## config.mk

```make
export PLATFORM = ihp-sg13g2
export DESIGN_NAME = inv_dir_arbiter
export DESIGN_NICKNAME = d
export VERILOG_FILES = /design/src/rtl/inv_dir_arbiter.sv
export SDC_FILE = /design/constraint.sdc
export NUM_CORES = 1
export LEC_CHECK = 0
export ABC_AREA = 1
export BUFFER_PORTS_ARGS = -buffer_cell sg13g2_buf_4
export CORE_MARGIN = 20
export CORE_UTILIZATION = 52
export DETAILED_ROUTE_END_ITERATION = 6
export GPL_ROUTABILITY_DRIVEN = 0
export MAX_ROUTING_LAYER = Metal4
export PLACE_DENSITY = 0.89
export SLEW_MARGIN = 0
export SYNTH_ARGS = -nofsm -noshare
export SYNTH_HDL_FRONTEND = slang
export SYNTH_SLANG_ARGS = --single-unit
export TNS_END_PERCENT = 100
```

## constraint.sdc

```tcl
create_clock -name clk -period 2.8 [get_ports clk]
set_input_delay 0.56 -clock clk [delete_from_list [all_inputs] [get_ports clk]]
set_output_delay 0.56 -clock clk [all_outputs]
set_load 0.03 [all_outputs]
```

## src/rtl/inv_dir_arbiter.sv

```systemverilog
// rtl/inv_dir_arbiter.sv - round-robin arbiter sharing one 1/dir reciprocal divider among ray-setup requesters
// Directions are packed {x,y,z}, x in the top WIDTH bits; requester i owns req_dir[i*3*WIDTH +: 3*WIDTH].
module inv_dir_arbiter #(
  parameter int N_REQ   = 4,
  parameter int WIDTH   = 16,
  parameter int Q_BITS  = 12,
  parameter int TIMEOUT = 64,
  localparam int ID_W   = $clog2(N_REQ),
  localparam int DIR_W  = 3 * WIDTH
) (
  input  logic                   clk,
  input  logic                   reset,
  input  logic [N_REQ-1:0]       req_valid,
  input  logic [N_REQ*DIR_W-1:0] req_dir,
  input  logic [N_REQ-1:0]       req_skip,
  output logic [N_REQ-1:0]       req_ready,
  output logic                   div_start,
  output logic [DIR_W-1:0]       div_dir,
  output logic                   div_skip,
  input  logic                   div_valid,
  input  logic [DIR_W-1:0]       div_dir_in,
  input  logic                   div_skip_in,
  output logic                   rsp_valid,
  input  logic                   rsp_ready,
  output logic [ID_W-1:0]        rsp_id,
  output logic [DIR_W-1:0]       rsp_dir,
  output logic                   rsp_skip,
  output logic                   rsp_err,
  output logic                   busy,
  output logic                   err_timeout
);

  localparam int CNT_W = $clog2(TIMEOUT);

  if (N_REQ < 2) begin : g_bad_nreq
    $error("inv_dir_arbiter: N_REQ must be at least 2");
  end
  if (TIMEOUT <= WIDTH + Q_BITS + 2) begin : g_bad_timeout
    $error("inv_dir_arbiter: TIMEOUT must exceed the divider latency");
  end

  typedef enum logic [1:0] {IDLE, ISSUE, WAIT, RESP} state_t;

  state_t             state_q, state_d;
  logic [ID_W-1:0]    rr_q, rr_d;
  logic [ID_W-1:0]    id_q, id_d;
  logic [DIR_W-1:0]   dir_q, dir_d;
  logic [CNT_W-1:0]   cnt_q, cnt_d;
  logic [DIR_W-1:0]   rsp_dir_q, rsp_dir_d;
  logic               rsp_skip_q, rsp_skip_d;
  logic               rsp_err_q, rsp_err_d;
  logic               err_to_q, err_to_d;

  logic               gnt_found;
  logic [ID_W-1:0]    gnt_idx;
  logic [ID_W:0]      idx_ext;

  // First requester at or after rr_q, wrapping modulo N_REQ.
  always_comb begin
    gnt_found = 1'b0;
    gnt_idx   = '0;
    idx_ext   = '0;
    for (int i = 0; i < N_REQ; i++) begin
      idx_ext = {1'b0, rr_q} + (ID_W+1)'(i);
      if (idx_ext >= (ID_W+1)'(N_REQ)) idx_ext = idx_ext - (ID_W+1)'(N_REQ);
      if (!gnt_found && req_valid[idx_ext[ID_W-1:0]]) begin
        gnt_found = 1'b1;
        gnt_idx   = idx_ext[ID_W-1:0];
      end
    end
  end

  always_comb begin
    state_d    = state_q;
    rr_d       = rr_q;
    id_d       = id_q;
    dir_d      = dir_q;
    cnt_d      = cnt_q;
    rsp_dir_d  = rsp_dir_q;
    rsp_skip_d = rsp_skip_q;
    rsp_err_d  = rsp_err_q;
    err_to_d   = err_to_q;
    req_ready  = '0;
    div_start  = 1'b0;
    case (state_q)
      IDLE: begin
        if (gnt_found) begin
          req_ready[gnt_idx] = 1'b1;
          id_d  = gnt_idx;
          dir_d = req_dir[gnt_idx*DIR_W +: DIR_W];
          rr_d  = (gnt_idx == ID_W'(N_REQ-1)) ? '0 : gnt_idx + 1'b1;
          if (req_skip[gnt_idx]) begin
            rsp_dir_d  = '0;
            rsp_skip_d = 1'b1;
            rsp_err_d  = 1'b0;
            state_d    = RESP;
          end else begin
            state_d = ISSUE;
          end
        end
      end
      ISSUE: begin
        div_start = 1'b1;
        cnt_d     = '0;
        state_d   = WAIT;
      end
      WAIT: begin
        // A result arriving on the limit cycle still counts as a success.
        if (div_valid) begin
          rsp_dir_d  = div_dir_in;
          rsp_skip_d = div_skip_in;
          rsp_err_d  = 1'b0;
          state_d    = RESP;
        end else if (cnt_q == CNT_W'(TIMEOUT-1)) begin
          err_to_d   = 1'b1;
          rsp_dir_d  = '0;
          rsp_skip_d = 1'b1;
          rsp_err_d  = 1'b1;
          state_d    = RESP;
        end else begin
          cnt_d = cnt_q + 1'b1;
        end
      end
      RESP: begin
        if (rsp_ready) state_d = IDLE;
      end
      default: state_d = IDLE;
    endcase
  end

  always_ff @(posedge clk) begin
    if (reset) begin
      state_q    <= IDLE;
      rr_q       <= '0;
      id_q       <= '0;
      dir_q      <= '0;
      cnt_q      <= '0;
      rsp_dir_q  <= '0;
      rsp_skip_q <= 1'b0;
      rsp_err_q  <= 1'b0;
      err_to_q   <= 1'b0;
    end else begin
      state_q    <= state_d;
      rr_q       <= rr_d;
      id_q       <= id_d;
      dir_q      <= dir_d;
      cnt_q      <= cnt_d;
      rsp_dir_q  <= rsp_dir_d;
      rsp_skip_q <= rsp_skip_d;
      rsp_err_q  <= rsp_err_d;
      err_to_q   <= err_to_d;
    end
  end

  // Skipped rays never reach the divider, so its skip input is always clear.
  assign div_skip    = 1'b0;
  assign div_dir     = dir_q;
  assign rsp_valid   = (state_q == RESP);
  assign rsp_id      = id_q;
  assign rsp_dir     = rsp_dir_q;
  assign rsp_skip    = rsp_skip_q;
  assign rsp_err     = rsp_err_q;
  assign busy        = (state_q != IDLE);
  assign err_timeout = err_to_q;

endmodule

```

=== Yosys cells after proc, flatten, opt, wreduce, memory -nomap -nowiden ===
Cells that the tools add are included.
Widths: inputs -> output; s select.

* Word-level logic and storage cells: 109
* Bits in registers: 111
* Latch bits: 0
* Input port bits: 253
* Output and inout bits: 109
* Bits in writable memories: 0
* Memories: 0
* Bits in read-only memories: 0

* Multiply operators: 1
* Shifts and indexed selects: 1
* Add/sub/neg operators: 9
* Reductions and logical operators: 16
* Equal/unequal tests: 11
* Order comparisons: 10
* Muxes and demuxes: 51
* Bitwise operators: 1
* Div/mod/pow operators: 0

{| class="wikitable"
|+ Operators by type and width
! operator !! number
|-
| $mux 48 || 4
|-
| $shiftx 192x9->48 || 1
|-
| $pmux 48 s2 || 1
|-
| $mux 2 || 14
|-
| $mux 1 || 18
|-
| $lt 2x3->1 const B || 5
|-
| $mux 6 || 2
|-
| $pmux 6 s2 || 1
|-
| $bmux 1 s2 || 5
|-
| $ge 3x3->1 const B || 3
|-
| $reduce_and 3->1 || 3
|-
| $mux 4 || 2
|-
| $ne 2x2->1 const B || 4
|-
| $pmux 2 s4 || 1
|-
| $sub 2x1->2 const B || 4
|-
| $add 2x2->3 const B || 2
|-
| $add 6x1->6 const B || 1
|-
| $eq 2x2->1 const B || 3
|-
| $eq 6x6->1 const B || 1
|-
| $reduce_bool 2->1 || 3
|-
| $logic_and 1x1->1 || 4
|-
| $mul 2x2->4 const B || 1
|-
| $pmux 1 s2 || 2
|-
| $reduce_and 4->1 || 1
|-
| other kinds (12) || 14
|}

=== Longest topological paths before layout ===
Gate-level depths: netlist of the first run.

* Word-level depth: 20
* Depth in mapped cells: 19
* Depth with buffers taken out: 17

=== Least setup slack after synthesis of the first run ===
Ideal clock, no wire load.

* Path kind: in2out
* Start: input port req_valid[0]
* End: output port req_ready[3]
* Buffers on the path: 2
* Data required time: 2.240 ns
* Arrival: 1.620 ns
* Path slack: 0.620 ns
* Cell stages on the path: 11
* Cell sequence: nand2_1 -> nand2_1 -> nand2_2 -> nand2_2 -> o21ai_1 -> nand2_2 -> nor2_2 -> buf_2 -> buf_1 -> inv_1 -> nor2_1

* Longest elaborated chain between the ends: 18
* Elaborated cells between the ends (all ways): 29
* Those cells by class: order compare: 2; mux: 20; reduce/logical: 7

{| class="wikitable"
|+ Ends and longest elaborated chain
! element !! line !! source
|-
| start, declared || 13 || <nowiki>input logic [N_REQ-1:0] req_valid,</nowiki>
|-
| $bmux 1 s2 || 66 || <nowiki>if (!gnt_found && req_valid[idx_ext[ID_W-1:0]]) begin</nowiki>
|-
| $mux 1 (not written as such) || 66 ||
|-
| $mux 1 || 66 ||
|-
| $logic_not 1->1 || 66 ||
|-
| $logic_and 1x1->1 || 66 ||
|-
| $mux 1 || 66 ||
|-
| $logic_not 1->1 || 66 ||
|-
| $logic_and 1x1->1 || 66 ||
|-
| (+2 left out) || n/a ||
|-
| $logic_and 1x1->1 || 66 ||
|-
| $mux 2 || 66 ||
|-
| $lt 2x3->1 (not written as such) / $ge 2x1->1 (equally long branches) || 88 || <nowiki>req_ready[gnt_idx] = 1'b1;</nowiki>
|-
| $logic_and 1x1->1 (not written as such) || 88 ||
|-
| $mux 1 (not written as such) || 88 ||
|-
| $demux 1 s2 || 88 ||
|-
| $mux 4 * || 87 || <nowiki>if (gnt_found) begin</nowiki>
|-
| $mux 4 * || 85 || <nowiki>case (state_q)</nowiki>
|-
| end, declared || 16 || <nowiki>output logic [N_REQ-1:0] req_ready,</nowiki>
|}

Mark *: on every way between the ends. The rest lies on a longest branch, timed or not. The select of a mux whose other input is x is not followed.

=== Worst setup path after layout of the first run ===
* Start: register rr_q[0]
* End: output port req_ready[1]

* Longest elaborated chain between the ends: 20
* Elaborated cells between the ends (all ways): 44
* Those cells by class: add/sub: 7; order compare: 6; mux: 24; reduce/logical: 7

{| class="wikitable"
|+ Ends and longest elaborated chain
! element !! line !! source
|-
| start, declared || 45 || <nowiki>logic [ID_W-1:0] rr_q, rr_d;</nowiki>
|-
| start signal, assigned || 144 || <nowiki>rr_q <= rr_d;</nowiki>
|-
| parallel branches: the longest is 18 deep, another holds $add 2x1->3 || n/a ||
|-
| $mux 4 * || 87 ||
|-
| $mux 4 * || 85 ||
|}

Every way passes the cells marked *. The select of a mux whose other input is x is not followed.

==> metrics.yaml, run 1 <==
outcome: "finished, violations left"
violations: "fanout limit"
drt-metal2-wl_um: 19850
taps: 0
place_ws_ns: 0.4341
diodes: 0
p_switching_w: 0.004152
mostFrequentLayoutCell: "buf_4"
netlist-cell-type-count: 26
reg2reg_depth: 12
drt-total-wl_um: 39650
seq_power_share: 0.341
pin_count: 362
period_needed_ns: 2.443
cp_max_fo: 8
rows: 39
cts-root-buf: "buf_8"
seq_area_frac_synth: 0.4623
grt_pass1_wl_um: 58560
postCtsSetupBuffers: 0
drt_iter0_markers: 561
finalClockSkew_ns: 0.007795
cts_resized: 0
antenna_found_initial: 0
critPathKind: "flop to output port"
syn-cell-area_mm2: 0.01176
core_mm2: 0.02215
final_layout_size_suffix_gt1_frac: 0.2879
p_per_area_mw_per_mm2: 551.0
slew_headroom: 0.8822
first_global_vias: 7813
final.setup.tns_ns: 0
r2r-start: "rr_q[0]"
die_h_um: 190.4
swShare: 0.4051
report.power.total_w: 0.01025
max_clock_freq_ghz: 0.4094
hpwl_um: 33400
reg2reg_to: "div_dir[38]"
track_usage: 0.2021
internal-power_w: 0.006096
mostFrequentLayoutCells: "360 x buf_4, 237 x nand2_1, 112 x nor2_1"
postSynthCellCount: 858
synth_warnings: 1
holdPathStages: 2
area_delta_synth_final_pct: 58.14
drv_fanout: 1
final_max_slew_viol_count: 0
hp-start: "cnt_q[2]"
die_x_um: 190.4
drc: 0
ys_seq_elements: 111
wl_per_cell_um: 28.90
cts_tree: "built"
fin_ws_ns: 0.3574
viasPerCell: 5.579
overflow: 0
initial_core_util: 0.5311
max-cap-violations: 0
finalCritPeriodShare: 0.8723
tightestPinTransition_ns: 0.2953
grt_max_degree: 17
postCtsHoldBufs: 0
cts_inserted_buffers: 17
crit_arrival_ns: 1.88
hold_end: "cnt_q[2]"
rsz0062_at_grt: "false"
htreeDepth: 4
insertion_delay_ns: 0.30
start_kind: "flop"
required_ns: 2.24
cts_buffer_depth: 2
wl_metal3_um: 17710
finalSetupViolations: 0
vias: 7654
hold_viol: 0
ant_nets: 0
final_nets: 1626
vdd.ir_drop.worst_v: 0.005799
wl_metal4_um: 2088
r2r_slack_ns: 0.57
avgSynthCellArea_um2: 13.71
clkTransAtPathRegs_ns: 0.03
first_pass_iters: 4
dieArea_mm2: 0.03625
hold_class: "flop to flop"
cts_num_sinks: 111
highest_layer: "Metal4"
port_buffers: 360
p_clk_frac: 0.127
end_kind: "output port"
p_comb_frac: 0.532
p_leak_nw: 392.0
cells by family (layout without fill, tap and decap cells):
logic type,after synthesis,in the layout,synth area share
xor+xnor,2,2,0.002468
simple gates,457,457,0.3060
compound gates,180,180,0.1569
other cells,2,112,0.001234
flops,111,111,0.4623
buf+inv,106,510,0.07111
Yosys cell counts, drive strengths merged:
library cell | number | area [um^2]
xnor2 | 1 | 14.52
nand3 | 49 | 444.5
buf | 66 | 613.3
nor2 | 115 | 845.5
nor2b | 27 | 248.6
nand2 | 246 | 1818
tiehi | 1 | 7.258
and4 | 11 | 159.7
tielo | 1 | 7.258
o21ai | 58 | 526.2
a221oi | 38 | 551.6
xor2 | 1 | 14.52
nand4 | 1 | 10.89
a21oi | 84 | 767.5
nor3 | 6 | 54.43
inv | 40 | 223.2
nand2b | 2 | 18.14
dfrbpq | 111 | 5438
metrics by stage:
step	cells	util	hold WS (ns)	cell area, um^2
2_1_floorplan	968	-	0.2646	12560
3_3_place_gp	1354	0.8058	0.2728	17850
3_5_place_dp	1354	0.8058	0.2835	17850
4_1_cts	1372	0.8398	0.2918	18600
5_1_grt	1372	0.8398	0.3160	18600
6_report	1372	0.8398	0.2880	18600
power groups by stage:
stage	clock [W]	combinational [W]	sequential, W
5_1_grt	0.00136	0.00594	0.00355
4_1_cts	0.00131	0.00543	0.00350
3_5_place_dp	0	0.00536	0.00351
6_report	0.00130	0.00546	0.00349
3_3_place_gp	0	0.00525	0.00348
2_1_floorplan	0	0.00267	0.00408
critical path, stage by stage, from the launching register on:
cell      delay [ns]
dfrbpq_1        0.21
buf_1           0.19
xnor2_1         0.19
nor2_1          0.10
o21ai_1         0.15
nand3_1         0.17
nor2_1          0.12
buf_1           0.20
inv_1           0.06
nor2_1          0.06
buf_4           0.13
area by class of cell:
cell class	count	area, um^2
tie cells	112	812.9
inverters	40	223.2
repair buffers	452	5899
clock inverters	1	5.443
clock buffers	17	749.3
fillers	869	3547
multi-input cells	639	5474
flip-flops and latches	111	5438
state kept, by name, indices dropped and copies added (netlist names), 2 cells and up:
register,flops
cnt_q,6
rr_q,2
div_dir,48
rsp_id,2
state_q,2
rsp_dir,48
routing by layer:
layer / up-vias / GRT usage
Metal3: 294 / 0.2261
Metal2: 3510 / 0.3693
Metal1: 3850 / -
Metal5: - / -
Metal4: 0 / 0.003711
worst max path at each step:
stage,cells past startpoint,slack [ns],end,from
4_1_cts,10,0.33,req_ready[1],rr_q[0]
5_1_grt,13,0.15,req_ready[3],rr_q[0]
6_report,10,0.36,req_ready[1],rr_q[0]
3_5_place_dp,14,0.43,div_dir[38],req_valid[3]
2_1_floorplan,11,0.62,req_ready[3],req_valid[0]
3_3_place_gp,13,0.52,div_dir[30],req_valid[1]
(Power assumes the default switching activity.)
==> run 2: changes to the inputs <==
--- a/config.mk
+++ b/config.mk
@@ -5,10 +5,9 @@
 export SDC_FILE = /design/constraint.sdc
 export NUM_CORES = 1
 export LEC_CHECK = 0
-export ABC_AREA = 1
 export BUFFER_PORTS_ARGS = -buffer_cell sg13g2_buf_4
-export CORE_MARGIN = 20
-export CORE_UTILIZATION = 52
+export CORE_MARGIN = 24
+export CORE_UTILIZATION = 51
 export DETAILED_ROUTE_END_ITERATION = 6
 export GPL_ROUTABILITY_DRIVEN = 0
 export MAX_ROUTING_LAYER = Metal4
==> run 2 against run 1 <==
- worst setup slack improved by 0.34 ns
- sequential share of layout area increased by 1.3 points
- global-route usage decreased by 1.8 points
- clock-buffer cell count unchanged
- flip-flop and latch count unchanged
- critical path type is now input pin to output port
- via count decreased by 13%
- register-to-register slack improved by 0.30 ns
- final cell count decreased by 17%
- the run still ends with fanout limit unresolved
- first-iteration DRC count increased by 20%
- combinational power decreased by 76%
- synthesized area decreased by 5.8%
==> metrics.yaml, run 2 <==
yosysMostFrequentCell: "dfrbpq_1"
outcome: "finished, violations left"
end_kind: "output port"
p_leak_nw: 383.4
seqCellArea_mm2: 0.005438
clkTransAtPathRegs_ns: 0.03
antenna_found_initial: 0
die_x_um: 195.4
finalClockSkew_ns: 0.008802
ys_seq_elements: 111
dieArea_mm2: 0.03819
violations: "fanout limit"
postSynthCellCount: 633
wl_metal3_um: 15110
seq_power_share: 0.486
finalSetupViolations: 0
critPathKind: "input pin to output port"
drc: 0
taps: 0
overflow: 0
cts_buffer_depth: 2
initial_core_util: 0.5236
synth.top_cell.area_share: 0.4907
postCtsSetupBuffers: 0
first_global_vias: 6607
whs_ns: 0.2976
syn-cell-area_mm2: 0.01108
vias: 6681
slew_headroom: 0.8188
internal-power_w: 0.003840
die_h_um: 195.4
hold_viol: 0
drt-metal2-wl_um: 22210
p_per_area_mw_per_mm2: 283.8
final_max_slew_viol_count: 0
drt-total-wl_um: 39120
fin_util: 0.8409
pin_count: 362
grt_max_degree: 17
cp_max_fo: 8
cts_tree: "built"
postCtsHoldBufs: 0
max_clock_freq_ghz: 0.4746
rows: 38
cts_resized: 0
final.setup.tns_ns: 0
p_clk_frac: 0.259
drv_fanout: 1
crit_arrival_ns: 1.55
hold_class: "flop to flop"
ant_nets: 0
synth_warnings: 1
cts-root-buf: "buf_8"
core_mm2: 0.02117
synth_top_area_cell: "dfrbpq_1"
hpwl_um: 33090
wl_per_cell_um: 34.56
area_delta_synth_final_pct: 60.61
rsz0062_at_grt: "false"
insertion_delay_ns: 0.30
report.power.total_w: 0.005051
required_ns: 2.24
drt_iter0_markers: 672
place_ws_ns: 0.5384
netlist_top_cells_area: "dfrbpq_1 49%, a221oi_1 11%, mux2_1 8.0%"
grt_pass1_wl_um: 55170
final_layout_size_suffix_gt1_frac: 0.3375
p_comb_frac: 0.255
htreeDepth: 4
netlist-cell-type-count: 31
multi_input_area_mm2: 0.004716
track_usage: 0.1838
cts_num_sinks: 111
vdd.ir_drop.worst_v: 0.008892
yosys-top-cells-count: "111 x dfrbpq_1, 87 x a221oi_1, 58 x inv_1, 52 x and2_1"
period_needed_ns: 2.107
port_buffers: 360
fin_ws_ns: 0.6931
ys.flop_type: "dfrbpq_1"
seq_area_frac_synth: 0.4907
cts_inserted_buffers: 17
first_pass_iters: 6
swShare: 0.2397
mostFrequentLayoutCell: "buf_4"
finalCritPeriodShare: 0.7525
mostFrequentLayoutCells: "360 x buf_4, 111 x dfrbpq_1, 111 x tiehi"
diodes: 0
tightestPinTransition_ns: 0.4544
p_switching_w: 0.001211
max-cap-violations: 0
wl_metal4_um: 1796
start_kind: "input pin"
viasPerCell: 5.902
final_nets: 1386
avgSynthCellArea_um2: 17.51
fill_cells: 774
[run 2: path summary, 6_finish.rpt]
| path | startpoint | to | slack, ns | depth (start not counted) |
|---|---|---|---|---|
| min reg2reg | err_timeout | err_timeout | 0.30 | 2 |
| max reg2reg | rr_q[1] | rsp_dir[32] | 0.87 | 9 |
| min | err_timeout | err_timeout | 0.30 | 2 |
| max | req_valid[2] | req_ready[0] | 0.69 | 7 |
[run 2: power by group through the flow]
stage	Sequential (W)	Combinational (W)	Clock (W)
6_report	0.00245	0.00129	0.00131
5_1_grt	0.00246	0.00138	0.00138
4_1_cts	0.00245	0.00128	0.00132
3_5_place_dp	0.00247	0.00127	0
3_3_place_gp	0.00246	0.00125	0
2_1_floorplan	0.00260	0.000557	0
[run 2: cell families after synthesis]
| kind of cell | Yosys count | share of synthesized area |
|---|---|---|
| simple gates | 156 | 0.1254 |
| compound gates | 194 | 0.2198 |
| mux | 49 | 0.08023 |
| flops | 111 | 0.4907 |
| buf+inv | 121 | 0.08252 |
| other cells | 2 | 0.001310 |
[run 2: final cells by class]
type / count / area share
repair buffers: 434 / 0.3238
flip-flops and latches: 111 / 0.3055
multi-input cells: 399 / 0.2649
tie cells: 112 / 0.04567
clock buffers: 17 / 0.04210
inverters: 58 / 0.01774
clock inverters: 1 / 0.0003058
[run 2: critical path: stages]
cell and delay [ns]:
buf_4 0.06, buf_1 0.14, nor2b_1 0.12, nor3_1 0.14
or2_1 0.24, nor2b_1 0.15, buf_4 0.14
[run 2: per-stage QoR]
stage / instance area [um^2] / std cells
global placement: 17040 / 1114
floorplan: 11880 / 743
CTS: 17800 / 1132
global route: 17800 / 1132
finish: 17800 / 1132
detailed placement: 17040 / 1114
[run 2: per-layer routing]
layer,vias up,GRT usage,share of wire
Metal5,-,-,0
Metal4,0,0,0.046
Metal3,281,0.1825,0.39
Metal2,3154,0.3694,0.57
Metal1,3246,-,-
==> run 3: changes to the inputs <==
--- a/config.mk
+++ b/config.mk
@@ -7,11 +7,11 @@
 export LEC_CHECK = 0
 export BUFFER_PORTS_ARGS = -buffer_cell sg13g2_buf_4
 export CORE_MARGIN = 24
-export CORE_UTILIZATION = 51
+export CORE_UTILIZATION = 43
 export DETAILED_ROUTE_END_ITERATION = 6
 export GPL_ROUTABILITY_DRIVEN = 0
 export MAX_ROUTING_LAYER = Metal4
-export PLACE_DENSITY = 0.89
+export PLACE_DENSITY = 0.8
 export SLEW_MARGIN = 0
 export SYNTH_ARGS = -nofsm -noshare
 export SYNTH_HDL_FRONTEND = slang
==> constraint.sdc (replaced) <==
create_clock -name clk -period 1.75 [get_ports clk]
set_input_delay 0.35 -clock clk [delete_from_list [all_inputs] [get_ports clk]]
set_output_delay 0.35 -clock clk [all_outputs]
set_load 0.03 [all_outputs]
==> run 3 against run 2 <==
- the run still ends with fanout limit unresolved
- worst hold slack worse by 0.085 ns
- final cell count up 2.1%
- global-route usage down 2.7 points
- critical endpoint is now req_ready[1]
- power up 61%
- sequential power up 60%
- largest power group unchanged
- combinational power up 67%
- die area up 14%
==> metrics.yaml, run 3 (same netlist as run 2, synthesis figures left out) <==
outcome: "finished, violations left"
violations: "fanout limit"
mostFrequentLayoutCells: "364 x buf_4, 111 x dfrbpq_1, 111 x tiehi"
hold_viol: 0
overflow: 0
core_mm2: 0.02485
reg2reg_to: "rsp_dir[28]"
vdd.ir_drop.worst_v: 0.01518
finalCritPeriodShare: 0.9292
p_clk_frac: 0.256
rows: 41
finalSetupViolations: 0
track_usage: 0.1573
grt_pass1_wl_um: 53500
internal-power_w: 0.006227
dieArea_mm2: 0.04349
cts_inserted_buffers: 17
critPathKind: "flop to output port"
cts_buffer_depth: 2
period_needed_ns: 1.626
final_nets: 1410
first_global_vias: 6782
drc: 0
drv_fanout: 1
mostFrequentLayoutCell: "buf_4"
diodes: 0
cts_num_sinks: 111
reg2reg_depth: 9
r2r_slack_ns: 0.15
postCtsHoldBufs: 0
drt-metal2-wl_um: 20910
antenna_found_initial: 0
cp_max_fo: 6
drt-total-wl_um: 37860
max_clock_freq_ghz: 0.6150
swShare: 0.2359
hold_class: "input pin to flop"
hold_end: "rsp_skip"
vias: 6401
layout.cells.non_filler: 1156
drt_iter0_markers: 452
die_x_um: 208.5
first_pass_iters: 5
dp_cells: 1135
place_ws_ns: -0.09560
tightestPinTransition_ns: 0.2994
area_delta_synth_final_pct: 63.42
p_leak_nw: 584.7
slew_headroom: 0.8806
die_h_um: 208.5
wl_per_cell_um: 32.75
cts-root-buf: "buf_8"
ant_nets: 0
p_comb_frac: 0.263
fin_ws_ns: 0.1240
wl_metal4_um: 1229
initial_core_util: 0.4460
p_per_area_mw_per_mm2: 450.0
finalClockSkew_ns: 0.01225
end_kind: "output port"
hp-start: "reset"
grt_max_degree: 17
final_max_slew_viol_count: 0
clkTransAtPathRegs_ns: 0.03
hpwl_um: 33090
cts_tree: "built"
final_layout_size_suffix_gt1_frac: 0.3564
start_kind: "flop"
port_buffers: 360
rsz0062_at_grt: "false"
insertion_delay_ns: 0.30
seq_power_share: 0.481
wl_metal3_um: 15720
holdPathStages: 2
pin_count: 362
htreeDepth: 4
max-cap-violations: 0
taps: 0
p_switching_w: 0.001922
viasPerCell: 5.537
report.power.total_w: 0.008149
r2r-start: "rr_q[1]"
crit_arrival_ns: 1.28
fin_util: 0.7289
required_ns: 1.40
run 3: changes by cell type in the layout (fill, tap and decap cells not counted):
| cell | change |
|---|---|
| buf_2 | +21 |
| nand2b_2 | +1 |
| buf_1 | -5 |
| buf_8 | +4 |
| buf_4 | +4 |
| nand2b_1 | -1 |
run 3: layer usage:
layer | vias up | track usage | share of wire
Metal2 | 2946 | 0.2970 | 0.55
Metal1 | 3293 | - | -
Metal3 | 162 | 0.1694 | 0.42
Metal5 | - | - | 0
Metal4 | 0 | 0.002152 | 0.032
run 3: critical path: stages, from the launching register on:
cell      delay, ns
dfrbpq_1       0.21
buf_1          0.14
a221oi_1       0.22
buf_2          0.15
nor2b_1        0.12
buf_4          0.14
run 3: how the worst max path moves through the flow:
stage,slack (ns),start,end
2_1_floorplan,0.07,req_valid[3],req_ready[1]
3_3_place_gp,0.01,req_valid[3],div_dir[31]
3_5_place_dp,-0.1,req_valid[3],div_dir[31]
4_1_cts,0.03,rr_q[1],req_ready[1]
5_1_grt,0.009,rr_q[1],req_ready[1]
6_report,0.12,rr_q[1],req_ready[1]
run 3: power groups by stage:
stage                     clock [W]  sequential, W  combinational [W]
final                       0.00209        0.00392            0.00215
after global routing        0.00221        0.00394            0.00232
after detailed placement          0        0.00395            0.00214
after CTS                   0.00212        0.00392            0.00215
after global placement            0        0.00394            0.00211
after floorplan                   0        0.00415           0.000891
run 3: per-stage QoR:
step | cell area (um^2) | hold slack, ns | TNS, ns
final | 18110 | 0.2128 | 0
after global routing | 18110 | 0.1781 | 0
after CTS | 18080 | 0.2005 | 0
after detailed placement | 17330 | 0.2874 | -0.5430
after global placement | 17330 | 0.2848 | 0
after floorplan | 11880 | 0.2768 | 0
run 3: what timing repair did:
action	in CTS	in global routing
setup buffers	0	3
resized for setup	0	2
setup endpoints to repair	0	10
run 3: area by class of cell:
type	count	area (um^2)
Tie cell	112	812.9
Sequential cell	111	5438
Clock inverter	1	5.443
Inverter	58	315.7
Timing Repair Buffer	458	6069
Fill cell	1125	6735
Clock buffer	17	749.3
Multi-Input combinational cell	399	4721
